## src/rtl/multi_channel_debouncer.sv

```systemverilog
// -----------------------------------------------------------------------------
// multi_channel_debouncer
//
// Debounces N_CH independent raw inputs (switches, buttons). Each channel runs
// a 2-flop synchronizer followed by a 4-state debounce FSM with its own
// counter. Two debounce styles are offered:
//   - delayed (early_mode=0): the output follows the raw level only after it
//     has been stable for eff_thr cycles; shorter glitches are swallowed.
//   - early   (early_mode=1): the output follows the first raw edge at once,
//     then the channel ignores its input for eff_thr cycles (lock-out).
// The style is latched per channel when a transition starts, so changing
// early_mode mid-count has no effect until the next transition.
//
// Ports
//   clk           : single clock, all state on the rising edge
//   reset         : synchronous, active-high
//   noisy_in      : [N_CH] raw asynchronous inputs
//   threshold     : [CNT_W] debounce time in clk cycles (0 behaves as 1)
//   early_mode    : 0 = delayed debounce, 1 = early (lock-out) debounce
//   debounced_out : [N_CH] registered debounced level
//   rise_pulse    : [N_CH] one-cycle pulse on each debounced 0->1
//   fall_pulse    : [N_CH] one-cycle pulse on each debounced 1->0
//   change_any    : OR of all rise/fall pulses
// -----------------------------------------------------------------------------
module multi_channel_debouncer #(
  parameter int N_CH  = 4,
  parameter int CNT_W = 16
) (
  input  logic              clk,
  input  logic              reset,
  input  logic [N_CH-1:0]   noisy_in,
  input  logic [CNT_W-1:0]  threshold,
  input  logic              early_mode,
  output logic [N_CH-1:0]   debounced_out,
  output logic [N_CH-1:0]   rise_pulse,
  output logic [N_CH-1:0]   fall_pulse,
  output logic              change_any
);

  typedef enum logic [1:0] {
    S_LOW     = 2'd0,
    S_TO_HIGH = 2'd1,
    S_HIGH    = 2'd2,
    S_TO_LOW  = 2'd3
  } state_t;

  // Terminal count for a transition: eff_thr-1 with eff_thr = max(thr,1).
  // A zero threshold therefore needs a single counting cycle.
  function automatic logic [CNT_W-1:0] done_level(input logic [CNT_W-1:0] thr);
    return (thr == '0) ? '0 : (thr - CNT_W'(1));
  endfunction

  logic [N_CH-1:0]  sync_p0;
  logic [N_CH-1:0]  sync_p1;
  logic [CNT_W-1:0] done_cnt;
  logic [N_CH-1:0]  lvl_nxt;

  // Threshold is evaluated live, so lowering it mid-count finishes the
  // transition on the next edge once cnt already meets the new limit.
  assign done_cnt = done_level(threshold);

  // Stage p0/p1: two-flop synchronizer against metastability on raw inputs
  always_ff @(posedge clk) begin
    if (reset) begin
      sync_p0 <= '0;
      sync_p1 <= '0;
    end else begin
      sync_p0 <= noisy_in;
      sync_p1 <= sync_p0;
    end
  end

  for (genvar i = 0; i < N_CH; i++) begin : g_ch
    state_t           state;
    state_t           state_nxt;
    logic [CNT_W-1:0] cnt;
    logic [CNT_W-1:0] cnt_nxt;
    logic             m;
    logic             m_nxt;
    logic             s;
    logic             done;
    logic             lvl;

    assign s    = sync_p1[i];
    assign done = (cnt >= done_cnt);

    // Stage: per-channel FSM state register
    always_ff @(posedge clk) begin
      if (reset) begin
        state <= S_LOW;
        cnt   <= '0;
        m     <= 1'b0;
      end else begin
        state <= state_nxt;
        cnt   <= cnt_nxt;
        m     <= m_nxt;
      end
    end

    always_comb begin
      state_nxt = state;
      cnt_nxt   = cnt;
      m_nxt     = m;
      case (state)
        S_LOW: begin
          if (s) begin
            state_nxt = S_TO_HIGH;
            cnt_nxt   = '0;
            m_nxt     = early_mode;
          end
        end
        S_HIGH: begin
          if (!s) begin
            state_nxt = S_TO_LOW;
            cnt_nxt   = '0;
            m_nxt     = early_mode;
          end
        end
        S_TO_HIGH: begin
          // In early mode the input is locked out until the count completes.
          if (!m && !s) begin
            state_nxt = S_LOW;
          end else if (done) begin
            state_nxt = S_HIGH;
          end else begin
            cnt_nxt = cnt + CNT_W'(1);
          end
        end
        S_TO_LOW: begin
          if (!m && s) begin
            state_nxt = S_HIGH;
          end else if (done) begin
            state_nxt = S_LOW;
          end else begin
            cnt_nxt = cnt + CNT_W'(1);
          end
        end
        default: begin
          state_nxt = S_LOW;
        end
      endcase
    end

    // Debounced level seen from the next state: delayed mode keeps the old
    // level during a transition, early mode already shows the new one.
    always_comb begin
      lvl = 1'b0;
      case (state_nxt)
        S_HIGH:    lvl = 1'b1;
        S_TO_LOW:  lvl = ~m_nxt;
        S_TO_HIGH: lvl = m_nxt;
        default:   lvl = 1'b0;
      endcase
    end

    assign lvl_nxt[i] = lvl;
  end

  // Stage: registered outputs; pulses compare the new level with the one
  // currently shown so each edge is flagged exactly once.
  always_ff @(posedge clk) begin
    if (reset) begin
      debounced_out <= '0;
      rise_pulse    <= '0;
      fall_pulse    <= '0;
      change_any    <= 1'b0;
    end else begin
      debounced_out <= lvl_nxt;
      rise_pulse    <= lvl_nxt & ~debounced_out;
      fall_pulse    <= ~lvl_nxt & debounced_out;
      change_any    <= |(lvl_nxt ^ debounced_out);
    end
  end

endmodule

```

## config.mk

```make
export PLATFORM = ihp-sg13g2
export DESIGN_NAME = multi_channel_debouncer
export DESIGN_NICKNAME = d
export VERILOG_FILES = /design/src/rtl/multi_channel_debouncer.sv
export SDC_FILE = /design/constraint.sdc
export NUM_CORES = 1
export LEC_CHECK = 0
export BUFFER_PORTS_ARGS = -buffer_cell sg13g2_buf_2
export CORE_ASPECT_RATIO = 1.1
export CORE_MARGIN = 20
export CORE_UTILIZATION = 45
export DETAILED_ROUTE_END_ITERATION = 6
export MAX_ROUTING_LAYER = Metal4
export SLEW_MARGIN = 20
export SYNTH_ARGS = -nofsm -noshare
export SYNTH_HDL_FRONTEND = slang
export SYNTH_SLANG_ARGS = --single-unit
```

## constraint.sdc

```tcl
create_clock -name clk -period 2.6 [get_ports clk]
set_input_delay 0.13 -clock clk [delete_from_list [all_inputs] [get_ports clk]]
set_output_delay 0.13 -clock clk [all_outputs]
set_load 0.02 [all_outputs]
```

Yosys cells after proc, flatten, opt, wreduce, memory -nomap -nowiden:

Index checks and enable logic that the tools add are counted.

* flip-flop bits (word level): 97
* input bits: 23
* output and inout bits: 13
* logic and storage cells: 171

* add/sub/neg operators: 5
* $lt $le $gt $ge: 4
* equality and inequality tests: 40
* muxes and demuxes: 69
* bitwise gates (word level): 9
* reduce and logical (&&, ||, !) cells: 26

Operators with widths (count)
* $mux W16: 21
* $pmux W16 S4: 4
* $add A16 B1 Y16 const B: 4
* $ge A16 B16 Y1: 4
* $mux W2: 24
* $eq A2 B2 Y1 const B: 16
* $ne A2 B2 Y1 const B: 16
* $pmux W2 S4: 4
* $eq A2 B1 Y1 const B: 8
* $logic_not A16 Y1: 1
* $reduce_and A4 Y1: 4
* $sub A16 B1 Y16 const B: 1
* $pmux W1 S3: 4
* $and A4 B4 Y4: 2
* $logic_and A1 B1 Y1: 8
* $logic_not A1 Y1: 8
* $logic_not A2 Y1: 4
* $mux W1: 8
* $not A4 Y4: 2
* $pmux W1 S2: 4
* $not A1 Y1: 4
* $reduce_or A4 Y1: 1
* $xor A4 B4 Y4: 1

Longest topological paths before layout:

Gate-level depths: netlist of run 1.

* depth in word-level cells: 10
* mapped depth: 18

Worst setup path after synthesis of run 1:

Ideal clock, no wire load.

* path kind: input to register
* start: input threshold[5]
* end: register g_ch[2].cnt[14]
* library setup time: 124 ps
* arrival: 2419 ps
* required time: 2476 ps
* path slack: 57 ps
* cell stages on the path: 18
* path buffers: 6
* cells stage by stage: buf_1 nor4_1 buf_2 and4_1 buf_2 mux2_1 buf_2 o21ai_1 a221oi_1 or4_1 a221oi_1 buf_1 o21ai_1 nor3_1 and4_1 buf_1 nand3_1 a21oi_1

* word-level cells in the longest chain between the ends: 6
* elaborated cells between the ends (all ways): 8
* those cells by class: add/sub (1); order compare (1); mux (5); reduce/logical (1)

RTL lines
* from (decl): line 32 `input logic [CNT_W-1:0] threshold,`
* $sub A16 B1 Y16 or $logic_not A16 Y1 (tied branches): line 50 `return (thr == '0) ? '0 : (thr - CNT_W'(1));`
* $mux W16 (*): line 50
* $ge A16 B16 Y1 (*): line 85 `assign done = (cnt >= done_cnt);`
* $mux W16 (*)
* $mux W16 (on tied branches)
* $pmux W16 S4 (*)
* to (signal assigned): line 95 `cnt <= cnt_nxt;`
* to (decl): line 76 `logic [CNT_W-1:0] cnt;`

Every way passes the cells marked *; elsewhere a longest branch is shown, timed or not. The select of a mux whose other input is x is not followed.
A chain may end at the register's enable or synchronous reset.

Final worst setup path of run 1:

* start: input threshold[3]
* end: register change_any

* word-level cells in the longest chain between the ends: 10
* elaborated cells between the ends (all ways): 45
* those cells by class: add/sub (1); order compare (4); eq/ne (12); mux (25); bitwise (1); reduce/logical (2)

RTL lines
* $sub A16 B1 Y16 or $logic_not A16 Y1 (tied branches): line 50
* $mux W16 (*): line 50
* $ge A16 B16 Y1: line 85
* $mux W2 (on tied branches): line 132, 123
* $mux W2 (on tied branches): line 130, 121
* $pmux W2 S4: line 104 `case (state)`
* $eq A2 B1 Y1 or $eq A2 B2 Y1 (tied branches): line 148 `case (state_nxt)`
* $pmux W1 S3: line 148
* $xor A4 B4 Y4 (*): line 171 `change_any <= |(lvl_nxt ^ debounced_out);`
* $reduce_or A4 Y1 (*): line 171
* to (signal assigned): line 171
* to (decl): line 37 `output logic change_any`

Every way passes the cells marked *; elsewhere a longest branch is shown, timed or not.

==> results of run 1 <==
[cell type report]
cell class | instances | area (µm²)
Timing Repair Buffer | 148 | 1270
Fill cell | 1678 | 13100
Clock inverter | 15 | 81.6
Sequential cell | 97 | 4750
Inverter | 67 | 365
Tie cell | 97 | 704
Clock buffer | 17 | 749
Multi-Input combinational cell | 707 | 7220
[cell families after synthesis]
| logic type | Yosys count | share of synthesized area |
|---|---|---|
| xor+xnor | 84 | 0.0934 |
| flops | 97 | 0.364 |
| compound gates | 169 | 0.135 |
| other cells | 1 | 0.000556 |
| mux | 20 | 0.0293 |
| buf+inv | 158 | 0.0827 |
| simple gates | 434 | 0.296 |
[repair_timing]
| action | 4_1_cts | 5_1_grt |
|---|---|---|
| endpoints found under the setup margin | 0 | 1 |
| setup buffers | 0 | 2 |
| hold endpoints to repair | 5 | 0 |
| hold buffers | 6 | 0 |
[sequential cells by signal, summed over array words and instances, names as in the netlist]
register,cells
debounced_out,4
fall_pulse,4
rise_pulse,4
sync_p0,4
change_any,1
g_ch.state,8
sync_p1,4
g_ch.cnt,64
g_ch.m,4
[synthesized netlist by cell type (all sizes together)]
| library cell | count | area [µm²] |
|---|---|---|
| nor2b | 29 | 263 |
| and4 | 7 | 102 |
| a21o | 15 | 191 |
| xor2 | 18 | 261 |
| and2 | 23 | 209 |
| nand2b | 25 | 227 |
| nor3 | 34 | 323 |
| dfrbpq | 97 | 4750 |
| nand2 | 73 | 530 |
| a221oi | 22 | 319 |
| nor4 | 22 | 272 |
| inv | 67 | 365 |
| nand3b | 8 | 102 |
| a21oi | 50 | 454 |
| or2 | 11 | 99.8 |
| mux2 | 19 | 345 |
| tiehi | 1 | 7.26 |
| nand4 | 26 | 283 |
| mux4 | 1 | 38.1 |
| nand3 | 35 | 318 |
| a22oi | 28 | 304 |
| o21ai | 54 | 490 |
| nor2 | 123 | 896 |
| or3 | 8 | 102 |
| or4 | 5 | 72.6 |
| xnor2 | 66 | 958 |
| and3 | 5 | 63.5 |
| buf | 91 | 715 |
[layer usage]
| layer | vias up | part of all wire | track usage | routed length [µm] |
|---|---|---|---|---|
| Metal4 | 0 | 0.048 | 0.00471 | 1270 |
| Metal3 | 173 | 0.45 | 0.132 | 11900 |
| Metal2 | 3033 | 0.50 | 0.194 | 13200 |
| Metal1 | 3594 | - | - | - |
| Metal5 | - | 0 | - | 0 |
[path summary, 6_finish.rpt]
path,startpoint,to,cells past startpoint
max,threshold[3],change_any,17
min,early_mode,g_ch[2].m,3
max reg2reg,g_ch[1].cnt[0],g_ch[1].cnt[14],12
min reg2reg,sync_p0[2],sync_p1[2],1
[worst reg2reg max path: stages, from the launching register on]
cell,delay [ns]
dfrbpq_1,0.24
nand2_1,0.15
o21ai_1,0.08
a221oi_1,0.20
nor2b_1,0.15
o21ai_1,0.08
a21o_1,0.15
a221oi_1,0.22
o21ai_1,0.16
or2_1,0.15
nor4_2,0.19
nand4_1,0.21
mux2_1,0.17
[power by group]
group	internal (mW)	total [mW]	switching (mW)
logic	0.0852	0.234	0.148
clock network	0.939	1.43	0.493
registers	2.04	2.04	0.00753
total	3.06	3.71	0.649
==> flow_summary.yaml, run 1 <==
power:
  power_density_nw_per_um2: 245
  irDropWorstVdd_mv: 13.3
  total_power_mw: 3.71
  leakagePower_nw: 873
clocking:
  cts_buffer_depth: 2
  cts_sinks: 97
  numCtsBuffers: 17
  htreeDepth: 4
  clock_latency_ns: 0.30
  cts_tree: "done"
  cts_resized: 0
  clk_pin_slew_worst_paths_ns: 0.03
  cts-root-buf: "buf_8"
global_routing:
  grtUsageTotal: 0.112
  grt_first_pass_wirelength_um: 42100
  grt-ovfl-total: 0
  grt_antenna_before_repair: 0
  grt_max_degree: 17
  grt_pass1_vias: 6783
worst_setup_path:
  reg2reg_slack_ns: 0.33
  crit_arrival_ns: 2.60
  cp_common_cell: "buf_2"
  path_cells: "buf_2 -> nor4_2 -> buf_1 -> buf_2 -> xnor2_1 -> a22oi_1 -> a221oi_1 -> a221oi_1 -> nand2b_1 -> a221oi_1 -> buf_2 -> buf_2 -> mux2_1 -> o21ai_1 -> xnor2_1 -> nor4_1 -> a21oi_1"
  critical_path_class: "in -> reg"
  crit_fanout: 8
  critPathTopFamily: "compound AO/OA/AOI/OAI gates"
  cp_slowest_cell: "xnor2_1"
  endpoint_kind: "flip-flop"
  path_buf_inv: 5
  cp-start-kind: "primary input"
  slowest_delay_ns: 0.25
  cp.required_ns: 2.78
timing:
  min_period_ns: 2.42
  setup_viol: 0
  max_freq_mhz: 414
  rsz0062_at_grt: "false"
  finalCritPeriodShare: 0.930
  drv_slew: 0
  layout_setup_ws_ns: 0.182
  clock-skew-final_ns: 0.00967
  tightest_slew_ns: 0.426
  slew_headroom: 0.830
  whs_ns: 0.0416
  setup_tns_ns: 0
  hold_viol: 0
  drv_fanout: 1
finish:
  diodes: 0
  final_cell_mix: "nor2_1, dfrbpq_1, tiehi, buf_1, inv_1"
  layout_commonest_cell: "nor2_1"
  nNetsFinal: 1158
  final_cell_area_um2: 15100
  synthToLayoutAreaGrowth_pct: 16.0
  utilization: 0.537
  drive_gt1_frac: 0.0679
  final_cells: 1148
logic_synthesis:
  yosys.cell_types.count: 34
  ys_seq_area_frac: 0.364
  yosys_warnings: 1
  netlist_area_um2: 13100
  ys_ff_latch: 97
  syn-mean-instance-area_um2: 13.6
  syn-instance-count: 963
floorplan:
  initial_core_util: 0.463
  io-pin-count: 36
  core_area_um2: 28200
  die_h_um: 219
  dieArea_um2: 44300
  die-width_um: 202
  rows: 46
  well_tap_count: 0
placement:
  place_ws_ns: -0.130
  gp_congestion: 0.635
  postPlaceCellArea_um2: 14200
  portBuffers: 35
  detailed_place_hpwl_um: 21200
  placed_cells_incl_taps: 1108
job:
  cap_violations: 0
min_path:
  hold_path_class: "in -> reg"
run_status:
  status: "finished with violations"
  violations: "fanout limit"
routing:
  ant_nets: 0
  drt-total-wl_um: 26400
  post_drt_wl_per_cell_um: 23.0
  vias: 6800
  viasPerCell: 5.92
  drtPass1Iterations: 5
  drtIter0Drc: 394
  drc: 0
Power figures use the tool's default switching activity.
==> inputs of run 2 (changes only) <==
--- a/config.mk
+++ b/config.mk
@@ -5,11 +5,11 @@
 export SDC_FILE = /design/constraint.sdc
 export NUM_CORES = 1
 export LEC_CHECK = 0
-export BUFFER_PORTS_ARGS = -buffer_cell sg13g2_buf_2
 export CORE_ASPECT_RATIO = 1.1
 export CORE_MARGIN = 20
 export CORE_UTILIZATION = 45
 export DETAILED_ROUTE_END_ITERATION = 6
+export DONT_BUFFER_PORTS = 1
 export MAX_ROUTING_LAYER = Metal4
 export SLEW_MARGIN = 20
 export SYNTH_ARGS = -nofsm -noshare
==> run 2 against run 1 <==
  * Cell count down 6.1%
  * The run still ends with fanout limit unresolved
  * Via count is 3.2% lower
  * Utilization is 2.1 points lower
  * Critical endpoint is now g_ch[2].cnt[14]
  * Hold slack got worse by 0.011 ns
  * Clock-buffer cell count unchanged
  * Power shrank 1.6%
  * Design area shrank 4.0%
  * Combinational power down 21%
  * Die area did not move
  * Register-to-register slack got worse by 0.08 ns
  * Fmax increased by 1.8%
==> flow_summary.yaml, run 2 (synthesis results as in run 1) <==
finish:
  nFillCells: 1700
  final_cells: 1078
  multi_input_area_um2: 7220
  drive_gt1_frac: 0.0306
  diodes: 0
  layout_commonest_cell: "nor2_1"
  largest-register: "g_ch.cnt"
  final_cell_area_um2: 14500
  final_cell_mix: "nor2_1, dfrbpq_1, tiehi, inv_1, nand2_1"
  seq_area_um2: 4750
  reg_top3: "g_ch.cnt x64, g_ch.state x8"
  nNetsFinal: 1088
  utilization: 0.515
  synthToLayoutAreaGrowth_pct: 11.3
  largest_register_ffs: 64
routing:
  drtPass1Iterations: 5
  viasPerCell: 6.10
  vias: 6581
  post_drt_wl_per_cell_um: 24.7
  drc: 0
  drt-total-wl_um: 26600
  ant_nets: 0
  drtIter0Drc: 310
power:
  leakagePower_nw: 902
  power_density_nw_per_um2: 251
  intPower_mw: 3.04
  comb_power_share: 0.051
  seq_power_share: 0.561
  power_frac_clock: 0.388
  p_switching_mw: 0.608
  irDropWorstVdd_mv: 9.97
  switching_share: 0.167
worst_setup_path:
  worstReg2RegStart: "g_ch[2].cnt[0]"
  crit_arrival_ns: 2.54
  cp-start-kind: "primary input"
  crit_fanout: 7
  worstSetupEndpoint: "g_ch[2].cnt[14]"
  critical_path_class: "in -> reg"
  r2r_end: "g_ch[2].cnt[14]"
  cp.required_ns: 2.77
  startpoint: "threshold[4]"
  endpoint_kind: "flip-flop"
  reg2reg_slack_ns: 0.25
  reg2reg_depth: 14
clocking:
  htreeDepth: 4
  cts_buffer_depth: 2
  cts_sinks: 97
  cts-root-buf: "buf_8"
  cts_tree: "done"
  cts_resized: 0
  numCtsBuffers: 17
  clk_pin_slew_worst_paths_ns: 0.03
  clock_latency_ns: 0.31
placement:
  place_ws_ns: -0.0772
  gp_congestion: 0.624
  detailed_place_hpwl_um: 20700
  postPlaceCellArea_um2: 13500
  portBuffers: 0
  placed_cells_incl_taps: 1033
global_routing:
  grt-ovfl-total: 0
  grt_pass1_vias: 6502
  grt_antenna_before_repair: 0
  grtUsageTotal: 0.113
  grt_first_pass_wirelength_um: 41800
  grt_max_degree: 39
floorplan:
  dieArea_um2: 44300
  io-pin-count: 36
  die-width_um: 202
  rows: 46
  die_h_um: 219
  well_tap_count: 0
  core_area_um2: 28200
  initial_core_util: 0.463
run_status:
  status: "finished with violations"
  violations: "fanout limit"
timing:
  hold_viol: 0
  drv_fanout: 1
  layout_setup_ws_ns: 0.225
  setup_viol: 0
  tightest_slew_ns: 0.396
  clock-skew-final_ns: 0.0128
  drv_slew: 0
  max_freq_mhz: 421
  finalCritPeriodShare: 0.914
  slew_headroom: 0.842
  min_period_ns: 2.38
  rsz0062_at_grt: "false"
min_path:
  hold_path_class: "in -> reg"
job:
  cap_violations: 0
## run 2: cell count changes in the layout (fill, tap and decap cells not counted)
| cell | previous run | this run |
|---|---|---|
| dlygate4sd3_1 | 6 | 7 |
| buf_2 | 50 | 8 |
| buf_4 | 3 | 1 |
| buf_1 | 87 | 61 |
| buf_8 | 3 | 2 |
## run 2: worst max-delay path: stages
cell      delay [ns]
nor4_1          0.25
buf_1           0.16
nand4_1         0.20
a21o_1          0.20
o21ai_1         0.10
a221oi_1        0.09
or4_1           0.23
a221oi_1        0.12
buf_4           0.17
o21ai_1         0.13
nor3_1          0.18
buf_2           0.14
and4_1          0.24
nand3_1         0.12
a21oi_1         0.09
## run 2: worst min path at each step
stage,from,to,depth (start not counted)
6_report,reset,g_ch[1].cnt[13],2
5_1_grt,reset,g_ch[1].cnt[13],2
4_1_cts,reset,g_ch[1].cnt[13],2
3_5_place_dp,reset,sync_p0[1],1
3_3_place_gp,reset,sync_p0[1],1
2_1_floorplan,noisy_in[0],sync_p0[0],1
## run 2: repair_timing
action | 4_1_cts | 5_1_grt
setup buffers | 0 | 1
hold endpoints to repair | 40 | 0
endpoints found under the setup margin | 0 | 1
hold buffers | 7 | 0
## run 2: routing by layer
layer	share of wire	wire (µm)	global-route usage	vias up
Metal5	0	0	-	-
Metal4	0.050	1330	0.00190	0
Metal3	0.44	11700	0.131	212
Metal2	0.51	13600	0.199	2912
Metal1	-	-	-	3457
## run 2: stage by stage
step,TNS (ns),hold slack (ns),power [mW]
after floorplan,0,0.220,2.22
after global placement,-0.189,0.200,2.23
after detailed placement,-0.404,0.200,2.23
after CTS,0,0.0114,3.68
after global routing,0,0.00982,3.77
final,0,0.0302,3.65
## run 2: cell type report
| cell class | count | area share |
|---|---|---|
| flip-flops and latches | 97 | 0.327 |
| clock buffers | 17 | 0.0515 |
| inverters | 67 | 0.0251 |
| repair buffers | 78 | 0.0459 |
| clock inverters | 15 | 0.00562 |
| multi-input cells | 707 | 0.497 |
| tie cells | 97 | 0.0484 |
## run 2: power by group through the flow
| stage | sequential [mW] | clock [mW] | combinational, mW |
|---|---|---|---|
| finish | 2.05 | 1.42 | 0.186 |
| global route | 2.05 | 1.52 | 0.209 |
| CTS | 2.05 | 1.45 | 0.182 |
| detailed placement | 2.07 | 0 | 0.168 |
| global placement | 2.07 | 0 | 0.167 |
| floorplan | 2.06 | 0 | 0.158 |
==> inputs of run 3 (changes only) <==
--- a/config.mk
+++ b/config.mk
@@ -5,7 +5,7 @@
 export SDC_FILE = /design/constraint.sdc
 export NUM_CORES = 1
 export LEC_CHECK = 0
-export CORE_ASPECT_RATIO = 1.1
+export CORE_ASPECT_RATIO = 0.8
 export CORE_MARGIN = 20
 export CORE_UTILIZATION = 45
 export DETAILED_ROUTE_END_ITERATION = 6
==> run 3 against run 2 <==
  * Worst setup slack better by 0.077 ns
  * Die area up 0.16%
  * Via count down 0.88%
  * Routed wire length down 1.1%
  * Clock-buffer cell count unchanged
  * The run still ends with fanout limit unresolved
  * Fmax increased by 3.4%
  * Critical path depth decreased by 1
  * Sequential share of layout area down 0.085 points
  * Largest cell class unchanged
==> flow_summary.yaml, run 3 (synthesis results as in run 1) <==
run_status:
  status: "finished with violations"
  violations: "fanout limit"
timing:
  setup_tns_ns: 0
  setup_viol: 0
  drv_fanout: 1
  min_period_ns: 2.30
  hold_viol: 0
  max_freq_mhz: 435
  slew_headroom: 0.838
  rsz0062_at_grt: "false"
  whs_ns: 0.0609
  tightest_slew_ns: 0.406
  layout_setup_ws_ns: 0.302
  drv_slew: 0
  clock-skew-final_ns: 0.0150
  finalCritPeriodShare: 0.884
worst_setup_path:
  critical_path_class: "in -> reg"
  cp-start-kind: "primary input"
  cp.required_ns: 2.79
  crit_fanout: 7
  endpoint_kind: "flip-flop"
  crit_arrival_ns: 2.48
finish:
  largest_register_ffs: 64
  largest-register: "g_ch.cnt"
  drive_gt1_frac: 0.0324
  synthToLayoutAreaGrowth_pct: 11.6
  final_cell_mix: "nor2_1, dfrbpq_1, tiehi, inv_1, nand2_1"
  reg_top3: "g_ch.cnt x64, g_ch.state x8"
  diodes: 0
  utilization: 0.520
  layout_commonest_cell: "nor2_1"
  nNetsFinal: 1090
routing:
  drc: 0
  viasPerCell: 6.04
  vias: 6523
  drtPass1Iterations: 4
  ant_nets: 0
  drtIter0Drc: 346
  drt-total-wl_um: 26300
  post_drt_wl_per_cell_um: 24.4
global_routing:
  grt-ovfl-total: 0
  grtUsageTotal: 0.112
  grt_pass1_vias: 6483
  grt_first_pass_wirelength_um: 41300
  grt_antenna_before_repair: 0
  grt_max_degree: 41
floorplan:
  die-width_um: 230
  die_h_um: 192
  io-pin-count: 36
  initial_core_util: 0.466
  well_tap_count: 0
  core_area_um2: 28000
  rows: 39
  dieArea_um2: 44300
clocking:
  numCtsBuffers: 17
  clk_pin_slew_worst_paths_ns: 0.03
  cts_tree: "done"
  clock_latency_ns: 0.31
  htreeDepth: 4
  cts_sinks: 97
  cts_buffer_depth: 2
  cts-root-buf: "buf_8"
placement:
  detailed_place_hpwl_um: 20800
  gp_congestion: 0.638
  place_ws_ns: 0.0357
  portBuffers: 0
min_path:
  hold_path_class: "in -> reg"
job:
  cap_violations: 0
power:
  power_density_nw_per_um2: 250
  leakagePower_nw: 897
  irDropWorstVdd_mv: 5.55
==> run 3: power by group <==
part | internal (mW) | switching, mW
clock | 0.939 | 0.475
sequential | 2.04 | 0.0109
combinational | 0.0676 | 0.118
==> run 3: worst paths after layout <==
check,start,end,slack (ns),cells past startpoint
setup reg to reg,g_ch[1].cnt[0],g_ch[1].cnt[11],0.33,14
hold reg to reg,sync_p0[2],sync_p1[2],0.26,1
setup / recovery,threshold[4],rise_pulse[0],0.30,14
hold / removal,reset,g_ch[1].cnt[13],0.06,2
==> run 3: cell type report <==
type                            count  area [µm²]
Multi-Input combinational cell    707        7220
Timing Repair Buffer               80         706
Sequential cell                    97        4750
Clock inverter                     15        81.6
Inverter                           67         365
Tie cell                           97         704
Clock buffer                       17         749
Fill cell                        1629       13400
==> run 3: repair_timing <==
action	4_1_cts	5_1_grt
setup buffers	0	0
hold buffers	6	0
hold endpoints to repair	41	0
resized for setup	0	0
==> run 3: worst max-delay path, stage by stage <==
cell	delay, ns
nor4_1	0.27
and4_1	0.26
buf_1	0.15
mux2_1	0.23
a22oi_1	0.12
nand4_1	0.19
nor4_1	0.18
a221oi_1	0.13
buf_1	0.16
mux2_1	0.16
o21ai_1	0.06
o21ai_1	0.17
nor2b_1	0.16
and2_1	0.10
==> run 3: through the flow <==
stage / std cells / instance area (µm²) / power, mW
detailed placement: 1036 / 13600 / 2.23
floorplan: 1059 / 13800 / 2.22
global route: 1080 / 14600 / 3.76
global placement: 1036 / 13600 / 2.23
CTS: 1074 / 14500 / 3.68
finish: 1080 / 14600 / 3.65
==> run 3: metal layers <==
metal / GRT usage / share of wire / wire length (µm)
Metal3: 0.146 / 0.51 / 13300
Metal5: - / 0 / 0
Metal4: 0.000707 / 0.025 / 654
Metal2: 0.176 / 0.47 / 12300
